File: config.mk
export PLATFORM = asap7
export DESIGN_NAME = bird_motion_ctrl
export DESIGN_NICKNAME = d
export VERILOG_FILES = /design/src/rtl/bird_motion_ctrl.sv
export SDC_FILE = /design/constraint.sdc
export NUM_CORES = 1
export LEC_CHECK = 0
export BUFFER_PORTS_ARGS = -buffer_cell BUFx2_ASAP7_75t_R
export CELL_PAD_IN_SITES_DETAIL_PLACEMENT = 1
export CELL_PAD_IN_SITES_GLOBAL_PLACEMENT = 1
export CORE_ASPECT_RATIO = 1.1
export CORE_MARGIN = 2.5
export CORE_UTILIZATION = 25
export CORNER = BC
export CTS_CLUSTER_SIZE = 16
export DETAILED_ROUTE_END_ITERATION = 16
export HOLD_SLACK_MARGIN = 5.0
export MAX_ROUTING_LAYER = M5
export PLACE_DENSITY = 0.55
export SETUP_SLACK_MARGIN = 30.0
export SYNTH_ARGS = -nofsm -noshare
export SYNTH_HDL_FRONTEND = slang
export SYNTH_SLANG_ARGS = --single-unit
export TNS_END_PERCENT = 1
File: constraint.sdc
# times in ps, capacitances in fF
create_clock -name clk -period 460 [get_ports clk]
set_input_delay 69 -clock clk [delete_from_list [all_inputs] [get_ports clk]]
set_output_delay 69 -clock clk [all_outputs]
set_load 1 [all_outputs]
File: src/rtl/bird_motion_ctrl.sv
// Game-flow FSM and motion scheduler for the bird sprite: movement tick,
// flap edge detection, vertical position and IDLE/PLAY/DYING/OVER sequencing.
module bird_motion_ctrl #(
  parameter int TICK_DIV  = 524287,
  parameter int Y_START   = 320,
  parameter int Y_MIN     = 0,
  parameter int Y_MAX     = 448,
  parameter int FLAP_STEP = 4,
  parameter int FALL_STEP = 2
) (
  input  logic       clk,
  input  logic       resetGame_n,
  input  logic       press,
  input  logic       collide,
  input  logic       pass,
  output logic [8:0] bird_y,
  output logic       move_tick,
  output logic [1:0] state,
  output logic       playing,
  output logic       game_over,
  output logic [7:0] score
);

  localparam int CW = (TICK_DIV > 0) ? $clog2(TICK_DIV + 1) : 1;
  localparam logic [CW-1:0] CNT_TC  = CW'(TICK_DIV);
  localparam logic [9:0]    Y_MIN_E = 10'(Y_MIN);
  localparam logic [9:0]    Y_MAX_E = 10'(Y_MAX);
  localparam logic [9:0]    FLAP_E  = 10'(FLAP_STEP);
  localparam logic [9:0]    FALL_E  = 10'(FALL_STEP);
  localparam logic [8:0]    Y_START_E = 9'(Y_START);

  typedef enum logic [1:0] {
    ST_IDLE  = 2'b00,
    ST_PLAY  = 2'b01,
    ST_DYING = 2'b10,
    ST_OVER  = 2'b11
  } state_t;

  state_t        state_r;
  logic [CW-1:0] cnt_r;
  logic          press_q_r;
  logic          flap_pend_r;
  logic          rise_s;
  logic          tick_s;
  logic [9:0]    y_ext_s;
  logic [9:0]    y_up_s;
  logic [9:0]    y_dn_s;

  assign state   = state_r;
  assign rise_s  = press & ~press_q_r;
  assign tick_s  = (cnt_r == CNT_TC);
  // Position arithmetic is one bit wider than bird_y so clamping never sees a wrap.
  assign y_ext_s = {1'b0, bird_y};
  assign y_up_s  = (y_ext_s >= (Y_MIN_E + FLAP_E)) ? (y_ext_s - FLAP_E) : Y_MIN_E;
  assign y_dn_s  = ((y_ext_s + FALL_E) >= Y_MAX_E) ? Y_MAX_E : (y_ext_s + FALL_E);

  // Game-flow state machine with its registered outputs, tick counter and flap latch.
  always_ff @(posedge clk or negedge resetGame_n) begin
    if (!resetGame_n) begin
      state_r     <= ST_IDLE;
      bird_y      <= Y_START_E;
      score       <= 8'd0;
      cnt_r       <= '0;
      flap_pend_r <= 1'b0;
      press_q_r   <= 1'b0;
      move_tick   <= 1'b0;
      playing     <= 1'b0;
      game_over   <= 1'b0;
    end else begin
      press_q_r <= press;
      move_tick <= tick_s && ((state_r == ST_PLAY) || (state_r == ST_DYING));
      case (state_r)
        ST_IDLE: begin
          cnt_r <= '0;
          if (rise_s) begin
            state_r     <= ST_PLAY;
            playing     <= 1'b1;
            game_over   <= 1'b0;
            score       <= 8'd0;
            bird_y      <= Y_START_E;
            flap_pend_r <= 1'b0;
          end
        end
        ST_PLAY: begin
          cnt_r <= tick_s ? '0 : (cnt_r + CW'(1));
          if (collide) begin
            state_r     <= ST_DYING;
            playing     <= 1'b0;
            flap_pend_r <= 1'b0;
          end else begin
            if (pass && (score != 8'hFF)) begin
              score <= score + 8'd1;
            end
            if (tick_s) begin
              // A rise on the tick edge is kept for the following tick.
              flap_pend_r <= rise_s;
              if (flap_pend_r) begin
                bird_y <= y_up_s[8:0];
              end else begin
                bird_y <= y_dn_s[8:0];
                if (y_dn_s == Y_MAX_E) begin
                  state_r     <= ST_OVER;
                  playing     <= 1'b0;
                  game_over   <= 1'b1;
                  flap_pend_r <= 1'b0;
                end
              end
            end else begin
              flap_pend_r <= flap_pend_r | rise_s;
            end
          end
        end
        ST_DYING: begin
          cnt_r <= tick_s ? '0 : (cnt_r + CW'(1));
          if (tick_s) begin
            bird_y <= y_dn_s[8:0];
            if (y_dn_s == Y_MAX_E) begin
              state_r   <= ST_OVER;
              game_over <= 1'b1;
            end
          end
        end
        ST_OVER: begin
          cnt_r <= '0;
          if (rise_s) begin
            state_r   <= ST_IDLE;
            game_over <= 1'b0;
            bird_y    <= Y_START_E;
          end
        end
        default: begin
          state_r     <= ST_IDLE;
          playing     <= 1'b0;
          game_over   <= 1'b0;
          cnt_r       <= '0;
          flap_pend_r <= 1'b0;
        end
      endcase
    end
  end

endmodule

* Word-level counts from Yosys, hierarchy flattened
Index checks and enable logic that the tools add are counted.
** Word-level totals
- Logic and storage cells :: 88
- Flip-flop bits (word level) :: 43
- Output and inout bits :: 22
** Cells by class
- Reductions and logical operators :: 13
- $add $sub $neg :: 4
- Bitwise logic cells :: 3
- Order comparisons :: 2
- Multiplexer cells :: 40
- Equality and inequality tests :: 17
** Operator list (number)
- two-way mux 9 bit :: 6
- case mux 19 bit (2 select lines) :: 1
- case mux 9 bit (3 select lines) :: 1
- two-way mux 8 bit :: 3
- adder 19 x 1 -> 19 bit, second input constant :: 1
- == test 19 bit, second input constant :: 1
- two-way mux 19 bit :: 1
- case mux 8 bit (2 select lines) :: 1
- two-way mux 1 bit :: 15
- AND reduction 5 bit :: 3
- two-way mux 2 bit :: 7
- inequality test 2 bit, second input constant :: 6
- adder 9 x 2 -> 10 bit, second input constant :: 1
- == test 10 x 9 -> 1 bit, second input constant :: 1
- greater-or-equal comparator 10 x 9 -> 1 bit, second input constant :: 1
- two-way mux 10 bit :: 1
- greater-or-equal comparator 9 x 3 -> 1 bit, second input constant :: 1
- subtractor 9 x 3 -> 9 bit, second input constant :: 1
- adder 8 x 1 -> 8 bit, second input constant :: 1
- inequality test 8 bit, second input constant :: 1
- case mux 2 bit (4 select lines) :: 1
- AND reduction 4 bit :: 2
- inequality test 3 bit, second input constant :: 2
- == test 2 bit, second input constant :: 2
- 14 further kinds :: 18

* Depth between registers and ports, before layout
Gate-level depths: netlist (run 1).
- Word-level depth :: 9
- Mapped depth :: 9

* Worst setup path before layout (run 1)
No wires, ideal clock.
- Path type :: register to register
- Start :: register cnt_r[0]
- End :: register bird_y[1]
- Period minus slack after synthesis :: 243.9 ps
- Stages on the path, launching flop included :: 10
- Path slack :: 216.1 ps
- Data arrival time :: 228.5 ps
- Library setup time :: 15.4 ps
- Cells stage by stage :: DFFASRHQNx1 OR5x1 BUFx3 OR3x1 BUFx6f OR2x6 OA22x2 BUFx6f OR4x1 OAI21x1
** Between the ends
- Word-level cells in the longest chain between the ends :: 3
- Elaborated cells between the ends (all ways) :: 4
** Ends and longest elaborated chain
- from (decl) :: RTL line 40 : logic [CW-1:0] cnt_r;
- from (signal assigned) :: RTL line 85 : cnt_r <= tick_s ? '0 : (cnt_r + CW'(1));
- from (signal assigned) :: RTL line 114 : cnt_r <= tick_s ? '0 : (cnt_r + CW'(1));
- == test 19 bit * :: RTL line 51 : assign tick_s = (cnt_r == CNT_TC);
- inequality test 2 bit (no line)
- AND reduction 4 bit (no line) *
- to (signal assigned) :: RTL line 98 : bird_y <= y_up_s[8:0];
- to (signal assigned) :: RTL line 100 : bird_y <= y_dn_s[8:0];
- to (signal assigned) :: RTL line 116 : bird_y <= y_dn_s[8:0];
- to (decl) :: RTL line 16 : output logic [8:0] bird_y,
Every way passes the cells marked *; elsewhere a longest branch is shown, timed or not.
A chain may end at the register's enable or synchronous reset.

* Final worst setup path (run 1)
- Start :: register state_r[0] (netlist: state[0])
- End :: register bird_y[3]
** Between the ends
- Word-level cells in the longest chain between the ends :: 4
- Elaborated cells between the ends (all ways) :: 11
** Ends and longest elaborated chain
- from (decl) :: RTL line 39 : state_t state_r;
- from (signal assigned) :: RTL line 60 : state_r <= ST_IDLE;
- from (signal assigned) :: RTL line 76 : state_r <= ST_PLAY;
- from (signal assigned) :: RTL line 87 : state_r <= ST_DYING;
- == test 2 bit / zero test 2 bit (equally long branches) :: RTL line 72 : case (state_r)
- OR reduction 2 bit (no line)
- inequality test 2 x 1 -> 1 bit (no line)
- AND reduction 4 bit (no line)
Parallel ways exist; a longest one is shown, timed or not.

==> results of run 1 <==
==> worst register-to-register path, stage by stage (launching register included) <==
cell and delay (ps):
DFFASRHQNx1 71, INVx2 26, AND2x2 28, OR2x2 42
OAI22x1 47, AO32x1 33, AO221x2 25
==> synth_stat cells, types with 3 or more instances <==
| library cell | number | share of area |
|---|---|---|
| AND2x2 | 13 | 0.031 |
| AND3x1 | 26 | 0.062 |
| AND4x1 | 5 | 0.014 |
| AO21x1 | 22 | 0.053 |
| AO32x1 | 6 | 0.019 |
| AOI21x1 | 6 | 0.019 |
| BUFx2 | 7 | 0.014 |
| DFFASRHQNx1 | 43 | 0.45 |
| INVx1 | 27 | 0.032 |
| NAND2x1 | 17 | 0.041 |
| NOR2x1 | 5 | 0.012 |
| OA21x2 | 11 | 0.031 |
| OAI21x1 | 11 | 0.035 |
| OR2x2 | 14 | 0.034 |
| OR3x1 | 15 | 0.036 |
| OR3x2 | 3 | 0.0084 |
| OR4x1 | 5 | 0.014 |
| XNOR2x2 | 3 | 0.013 |
| XOR2x2 | 4 | 0.018 |
==> cell families (layout without fill, tap and decap cells) <==
logic type,after synthesis,in the layout,share of synthesized area
flip-flops,43,43,0.447
AND/OR/NAND/NOR,107,107,0.266
other,1,43,0.00120
buffers and inverters,38,61,0.0583
XOR/XNOR,7,7,0.0308
AO/OA/AOI/OAI,66,66,0.197
==> cell type report <==
type | count | area, um2 | area share
inverter | 28 | 1.24 | 0.0290
multi-input combinational | 180 | 18.0 | 0.422
tie | 43 | 1.88 | 0.0441
clock buffer | 6 | 0.583 | 0.0137
tap | 92 | 2.68 | 0.0629
sequential | 43 | 16.3 | 0.382
clock inverter | 1 | 0.0729 | 0.00171
timing repair buffer | 26 | 1.90 | 0.0444
==> registers in the layout (all words and copies together) (netlist names) <==
register	count
press_q_r	1
state	2
move_tick	1
bird_y	9
score	8
flap_pend_r	1
game_over	1
playing	1
cnt_r	19
==> power groups by stage <==
stage	combinational, W	clock [W]	sequential [W]
after floorplan	0.000244	0	0.000178
after global placement	0.000280	0	0.000194
after detailed placement	0.000280	0	0.000194
after CTS	0.000281	0.0000804	0.000191
after global routing	0.000294	0.0000848	0.000194
final	0.000277	0.0000764	0.000191
==> stage by stage <==
stage          worst slack [ps]  total power, W  hold slack, ps  std cells
6_report                    182        0.000545            25.0        419
5_1_grt                     178        0.000573            21.5        419
4_1_cts                     189        0.000552            22.8        419
3_5_place_dp                193        0.000474            38.3        412
3_3_place_gp                197        0.000473            37.1        412
2_1_floorplan               216        0.000422            35.7        304
==> worst paths after layout <==
path,start,to,slack (ps)
max,state[0],bird_y[3],182
min,press,press_q_r,25
max reg2reg,state[0],bird_y[3],182
min reg2reg,bird_y[0],bird_y[0],39
max in group asynchronous,resetGame_n,bird_y[6],354
min in group asynchronous,resetGame_n,bird_y[5],50
==> routing by layer <==
| layer | routed length [um] | share of wire | GRT usage |
|---|---|---|---|
| M2 | 324 | 0.40 | 0.0740 |
| M3 | 394 | 0.49 | 0.0654 |
| M4 | 55 | 0.069 | 0.0130 |
| M5 | 26 | 0.032 | 0.0148 |
| M6 | 0 | 0 | - |
| M7 | 0 | 0 | - |
==> impl_metrics.toml, run 1 <==
[run_status]
status = "complete, no violations"

[die]
die_w_um = 16.5
ios = 27
std_cell_rows = 46
die-area_um2 = 292
initial_core_util = 0.257
core_um2 = 142
fp.dieH_um = 17.7

[worst_setup_path]
worstPathMaxFanout = 27
critPathBufInv = 1
path_delay_family = "compound AO/OA/AOI/OAI gates"
path_depth = 6
cp_cell_sequence = "INVx2 -> AND2x2 -> OR2x2 -> OAI22x1 -> AO32x1 -> AO221x2"
required_ps = 500
reg2regPathDepth = 6
crit_type = "reg2reg"
slowest_delay_ps = 71
worstSetupStartpointType = "flop"
cp-end-kind = "flop"
crit_arrival_ps = 318
cp_slowest_cell = "DFFASRHQNx1"

[cts]
cts_buffer_depth = 2
cts_root_buf = "BUFx4"
post-cts-setup-buffer-count = 0
ctsResizeCount = 0
cts-htree-levels = 2
cts_tree = "done"
insertion_delay_ps = 45
clkSinkCount = 43
clk_pin_slew_ps = 19
ctsHoldBuffers = 0
cts_made_buffers = 5

[finish]
mostFrequentLayoutCells = "DFFASRHQNx1, TIEHIx1, INVx1, BUFx2, AND3x1"
final_core_util = 0.300
diodes = 0
areaGrowthSynthToFinish_pct = 16.9
drive_gt1_frac = 0.266
fin_nets = 332
filler_cell_count = 795
final_area_um2 = 42.7

[timing]
max_freq_mhz = 3600
report.final.slew_viol_count = 0
fin_crit_sh = 0.604
worst_pin_slew_ps = 164
hold_violations = 0
skew_ps = 3.50
rsz0062_at_grt = "false"
setup_viol_count_final = 0
tns_ps = 0
relSlewSlack = 0.489
fin_crit_ps = 278

[power_and_ir_drop]
p_seq_frac = 0.351
power_frac_comb = 0.509
p_leak_nw = 20.0
power.density_nw_per_um2 = 12800
ir_worst_vdd_uv = 1910
clockPowerShare = 0.140
power.internal_w = 0.000304
swShare = 0.442
switchingPower_w = 0.000241

[routing]
routedWlPerCell_um = 1.91
first_pass_iters = 2
drtIter0Drc = 37
ant_nets = 0
routed_wl_um = 801
viasPerCell = 6.19
vias = 2592
drc = 0

[grt]
grt_first_pass_wirelength_um = 1270
grt_overflow = 0
grt_pass1_vias = 2427
grt_max_degree = 44
grt_use_total = 0.0445

[logic_synthesis]
synth.avg_cell_area_um2 = 0.139
async_flop_share = 1.00
syn_inst = 262
seq_area_frac_synth = 0.447
syn-cell-area_um2 = 36.5
yosysUniqueCellTypes = 33
ys_warn_count = 1
ys_ff_latch = 43
synth_ff_type = "DFFASRHQNx1"

[placement]
port_buffers = 26
gp_congestion = 0.554
place_hpwl_um = 593
dpl_cell_area_um2 = 42.0

[min_path]
min_path_cells = 1
hold_path_class = "in2reg"

[flow_run]
cap_violations = 0
Note: power is estimated with default switching activity, not from simulation.
==> inputs of run 2 (changes only) <==
Clock period 460 ps to 270 ps, I/O delays scaled along.
==> impl_metrics.toml, run 2 (same netlist as run 1, synthesis figures left out) <==
[worst_setup_path]
crit_arrival_ps = 265
worstPathMaxFanout = 8
required_ps = 303
cp-end-kind = "flop"
crit_type = "reg2reg"
worstSetupStartpointType = "flop"
reg2regPathDepth = 6

[timing]
relSlewSlack = 0.487
max_freq_mhz = 4310
fin_crit_ps = 232
report.final.slew_viol_count = 0
fin_crit_sh = 0.859
hold_violations = 0
worst_pin_slew_ps = 164
setup_viol_count_final = 0
skew_ps = 2.94
rsz0062_at_grt = "false"
tns_ps = 0
layout_setup_ws_ps = 38.0

[grt]
grt_overflow = 0
use_m3 = 0.0675
grt_pass1_vias = 2441
m2_usage = 0.0781
grt_busiest_layer = "M2"
gr-usage-m4 = 0.0133
grt_first_pass_wirelength_um = 1300
grt_max_degree = 44
grt_use_total = 0.0454

[cts]
cts_root_buf = "BUFx4"
cts-htree-levels = 2
clk_pin_slew_ps = 20
cts_buffer_depth = 2
cts_tree = "done"
insertion_delay_ps = 44
cts_made_buffers = 5
clkSinkCount = 43

[die]
initial_core_util = 0.257
fp.dieH_um = 17.7
die_w_um = 16.5
ios = 27
std_cell_rows = 46
core_um2 = 142
die-area_um2 = 292

[finish]
areaGrowthSynthToFinish_pct = 19.3
mostFrequentLayoutCells = "DFFASRHQNx1, TIEHIx1, BUFx2, INVx1, AND3x1"
largest_reg_flops = 19
regMostFlops = "cnt_r"
reg_top3 = "cnt_r (19), bird_y (9), score (8)"
fin_nets = 339
diodes = 0
drive_gt1_frac = 0.284

[routing]
first_pass_iters = 3
viasPerCell = 6.20
vias = 2647
ant_nets = 0
drtIter0Drc = 70
routedWlPerCell_um = 1.89
drc = 0
routed_wl_um = 807

[placement]
port_buffers = 26
gp_congestion = 0.528
place_hpwl_um = 595
dpl_worst_slack_ps = 37.9

[flow_run]
cap_violations = 0

[power_and_ir_drop]
ir_worst_vdd_uv = 3350
power.density_nw_per_um2 = 22400
p_leak_nw = 20.9

[run_status]
status = "complete, no violations"

[min_path]
min_path_cells = 2
hold_path_class = "in2reg"
[run 2: cell types whose count changed in the layout (fill, tap and decap cells not counted)]
cell | before | now
BUFx12 | 0 | 1
INVx3 | 1 | 0
BUFx2 | 27 | 28
BUFx3 | 0 | 6
INVx4 | 0 | 1
[run 2: area by class of cell]
class,instances,area [um2]
fillers,795,98.7
multi-input cells,180,18.0
flip-flops and latches,43,16.3
well taps,92,2.68
repair buffers,33,2.49
tie cells,43,1.88
inverters,28,1.24
clock buffers,7,0.816
clock inverters,1,0.0875
[run 2: worst paths after layout]
check / slack, ps / start / end
worst max-delay path: 38 / score[1] / score[4]
worst min-delay path: 8 / press / press_q_r
worst max register to register: 38 / score[1] / score[4]
worst min register to register: 37 / bird_y[0] / bird_y[0]
max in group asynchronous: 188 / resetGame_n / bird_y[8]
min in group asynchronous: 23 / resetGame_n / bird_y[0]
[run 2: critical path, cell delays in order, from the launching register on]
cell,delay [ps]
DFFASRHQNx1,53
OR4x1,39
OR4x1,36
OA21x2,27
AOI21x1,28
AO21x1,20
OA21x2,17
[run 2: power breakdown]
part | switching [W] | internal (W) | total [W]
sequential | 0.0000640 | 0.000246 | 0.000311
combinational | 0.000272 | 0.000234 | 0.000507
clock | 0.0000828 | 0.0000765 | 0.000159
[run 2: stage by stage]
step / std cells / total power [W] / instance area, um2 / utilization / hold slack, ps
3_3_place_gp: 417 / 0.000822 / 42.5 / 0.299 / 37.8
3_5_place_dp: 417 / 0.000825 / 42.5 / 0.299 / 37.8
6_report: 427 / 0.000976 / 43.5 / 0.306 / 7.52
4_1_cts: 426 / 0.000985 / 43.4 / 0.305 / 5.69
5_1_grt: 427 / 0.00103 / 43.5 / 0.306 / 5.26
2_1_floorplan: 304 / 0.000719 / 38.3 / - / 14.7
[run 2: what timing repair did]
item,CTS,global route
gates resized for setup,0,0
hold buffers,1,0
endpoints found under the setup margin,0,1
hold endpoints to repair,1,0
setup buffers,0,1
[run 2: per-layer routing]
metal	part of all wire	wire, um	vias up
M1	-	-	1012
M2	0.41	329	1539
M3	0.51	410	73
M4	0.055	44	23
M5	0.027	22	0
M6	0	0	0
M7	0	0	-
==> inputs of run 3 (changes only) <==
Settings changed: CORE_MARGIN 2.5 to 1.5.
==> impl_metrics.toml, run 3 (same netlist as run 1, synthesis figures left out) <==
[timing]
relSlewSlack = 0.641
rsz0062_at_grt = "true"
max_freq_mhz = 4200
tns_ps = 0
setup_viol_count_final = 0
worst_pin_slew_ps = 115
report.final.slew_viol_count = 0
fin_crit_sh = 0.882
fin_crit_ps = 238
hold_violations = 0
worst_hold_slack_ps = 15.0
skew_ps = 2.80

[power_and_ir_drop]
ir_worst_vdd_uv = 3480
power.density_nw_per_um2 = 22400
power_w = 0.000975
p_leak_nw = 20.9

[cts]
clk_pin_slew_ps = 20
cts_root_buf = "BUFx4"
cts_tree = "done"
cts_buffer_depth = 2
cts-htree-levels = 2
post-cts-setup-buffer-count = 0
cts_made_buffers = 5
clkSinkCount = 43
insertion_delay_ps = 44

[finish]
mostFrequentLayoutCells = "DFFASRHQNx1, TIEHIx1, BUFx2, INVx1, AND3x1"
regMostFlops = "cnt_r"
drive_gt1_frac = 0.289
fin_nets = 340
diodes = 0
largest_reg_flops = 19
final_area_um2 = 43.6
filler_cell_count = 815
areaGrowthSynthToFinish_pct = 19.5
reg_top3 = "cnt_r (19), bird_y (9), score (8)"

[placement]
port_buffers = 26
place_hpwl_um = 577
gp_congestion = 0.505
dpl_cell_area_um2 = 42.5

[flow_run]
cap_violations = 0

[die]
die-area_um2 = 228
core_um2 = 143
die_w_um = 14.5
ios = 27
std_cell_rows = 46
fp.dieH_um = 15.7
initial_core_util = 0.255

[min_path]
hold_path_class = "in2async"

[worst_setup_path]
worstSetupStartpointType = "flop"
required_ps = 302
crit_type = "reg2reg"
crit_arrival_ps = 270
cp_cell_sequence = "OR4x1 -> OR4x1 -> OA21x2 -> AOI21x1 -> AO21x1 -> OA21x2"
slowest_delay_ps = 55
cp-end-kind = "flop"
worstPathMaxFanout = 8
cp_slowest_cell = "DFFASRHQNx1"

[routing]
ant_nets = 0
drtIter0Drc = 86
routedWlPerCell_um = 1.83
routed_wl_um = 783
viasPerCell = 6.23
vias = 2668
drc = 0
first_pass_iters = 3

[grt]
grt_first_pass_wirelength_um = 1280
grt_use_total = 0.0571
grt_overflow = 0
grt_pass1_vias = 2518
grt_max_degree = 34

[run_status]
status = "complete, no violations"
==> run 3: path summary, 6_finish.rpt <==
check,from,end,slack (ps),cells after the start
max,score[1],score[4],32,6
min,resetGame_n,cnt_r[8],15,1
max reg2reg,score[1],score[4],32,6
min reg2reg,bird_y[0],bird_y[0],38,1
max in group asynchronous,resetGame_n,cnt_r[3],195,2
min in group clk,press,press_q_r,19,3
==> run 3: timing repair <==
item	CTS	global route
hold endpoints to repair	1	0
resized for setup	0	1
hold buffers	2	0
endpoints found under the setup margin	0	3
==> run 3: layout make-up <==
type	instances	area, um2	share of cell area
Multi-Input combinational cell	180	18.0	0.413
Sequential cell	43	16.3	0.374
Tap cell	92	2.68	0.0615
Timing Repair Buffer	34	2.57	0.0588
Tie cell	43	1.88	0.0431
Inverter	28	1.25	0.0288
Clock buffer	7	0.816	0.0187
Clock inverter	1	0.0875	0.00201
==> run 3: per-stage QoR <==
stage          setup slack (ps)   util  instances
5_1_grt                    28.8  0.305        428
3_3_place_gp               38.2  0.298        418
3_5_place_dp               34.7  0.298        418
2_1_floorplan              29.7      -        304
6_report                   32.0  0.305        428
4_1_cts                    33.4  0.305        428
==> run 3: where the power goes <==
group	internal (W)	total [W]	leakage, nW	switching (W)
Combinational	0.000232	0.000499	15.6	0.000267
Clock	0.0000765	0.000162	0.718	0.0000857
Sequential	0.000246	0.000314	4.57	0.0000674
Total	0.000555	0.000975	20.9	0.000420
==> run 3: worst max-delay path, delay by kind of cell (launching register included) <==
family           cells  cell delay (ps)
flip-flops           1               55
AO/OA/AOI/OAI        4               93
AND/OR/NAND/NOR      2               76
==> run 3: metal layers <==
metal	share of wire	vias to the layer above	wire length, um	track usage
M7	0	-	0	-
M2	0.43	1554	339	0.0974
M3	0.48	77	378	0.0858
M4	0.049	23	38	0.0158
M5	0.034	0	27	0.0149
M1	-	1014	-	-
M6	0	0	0	-
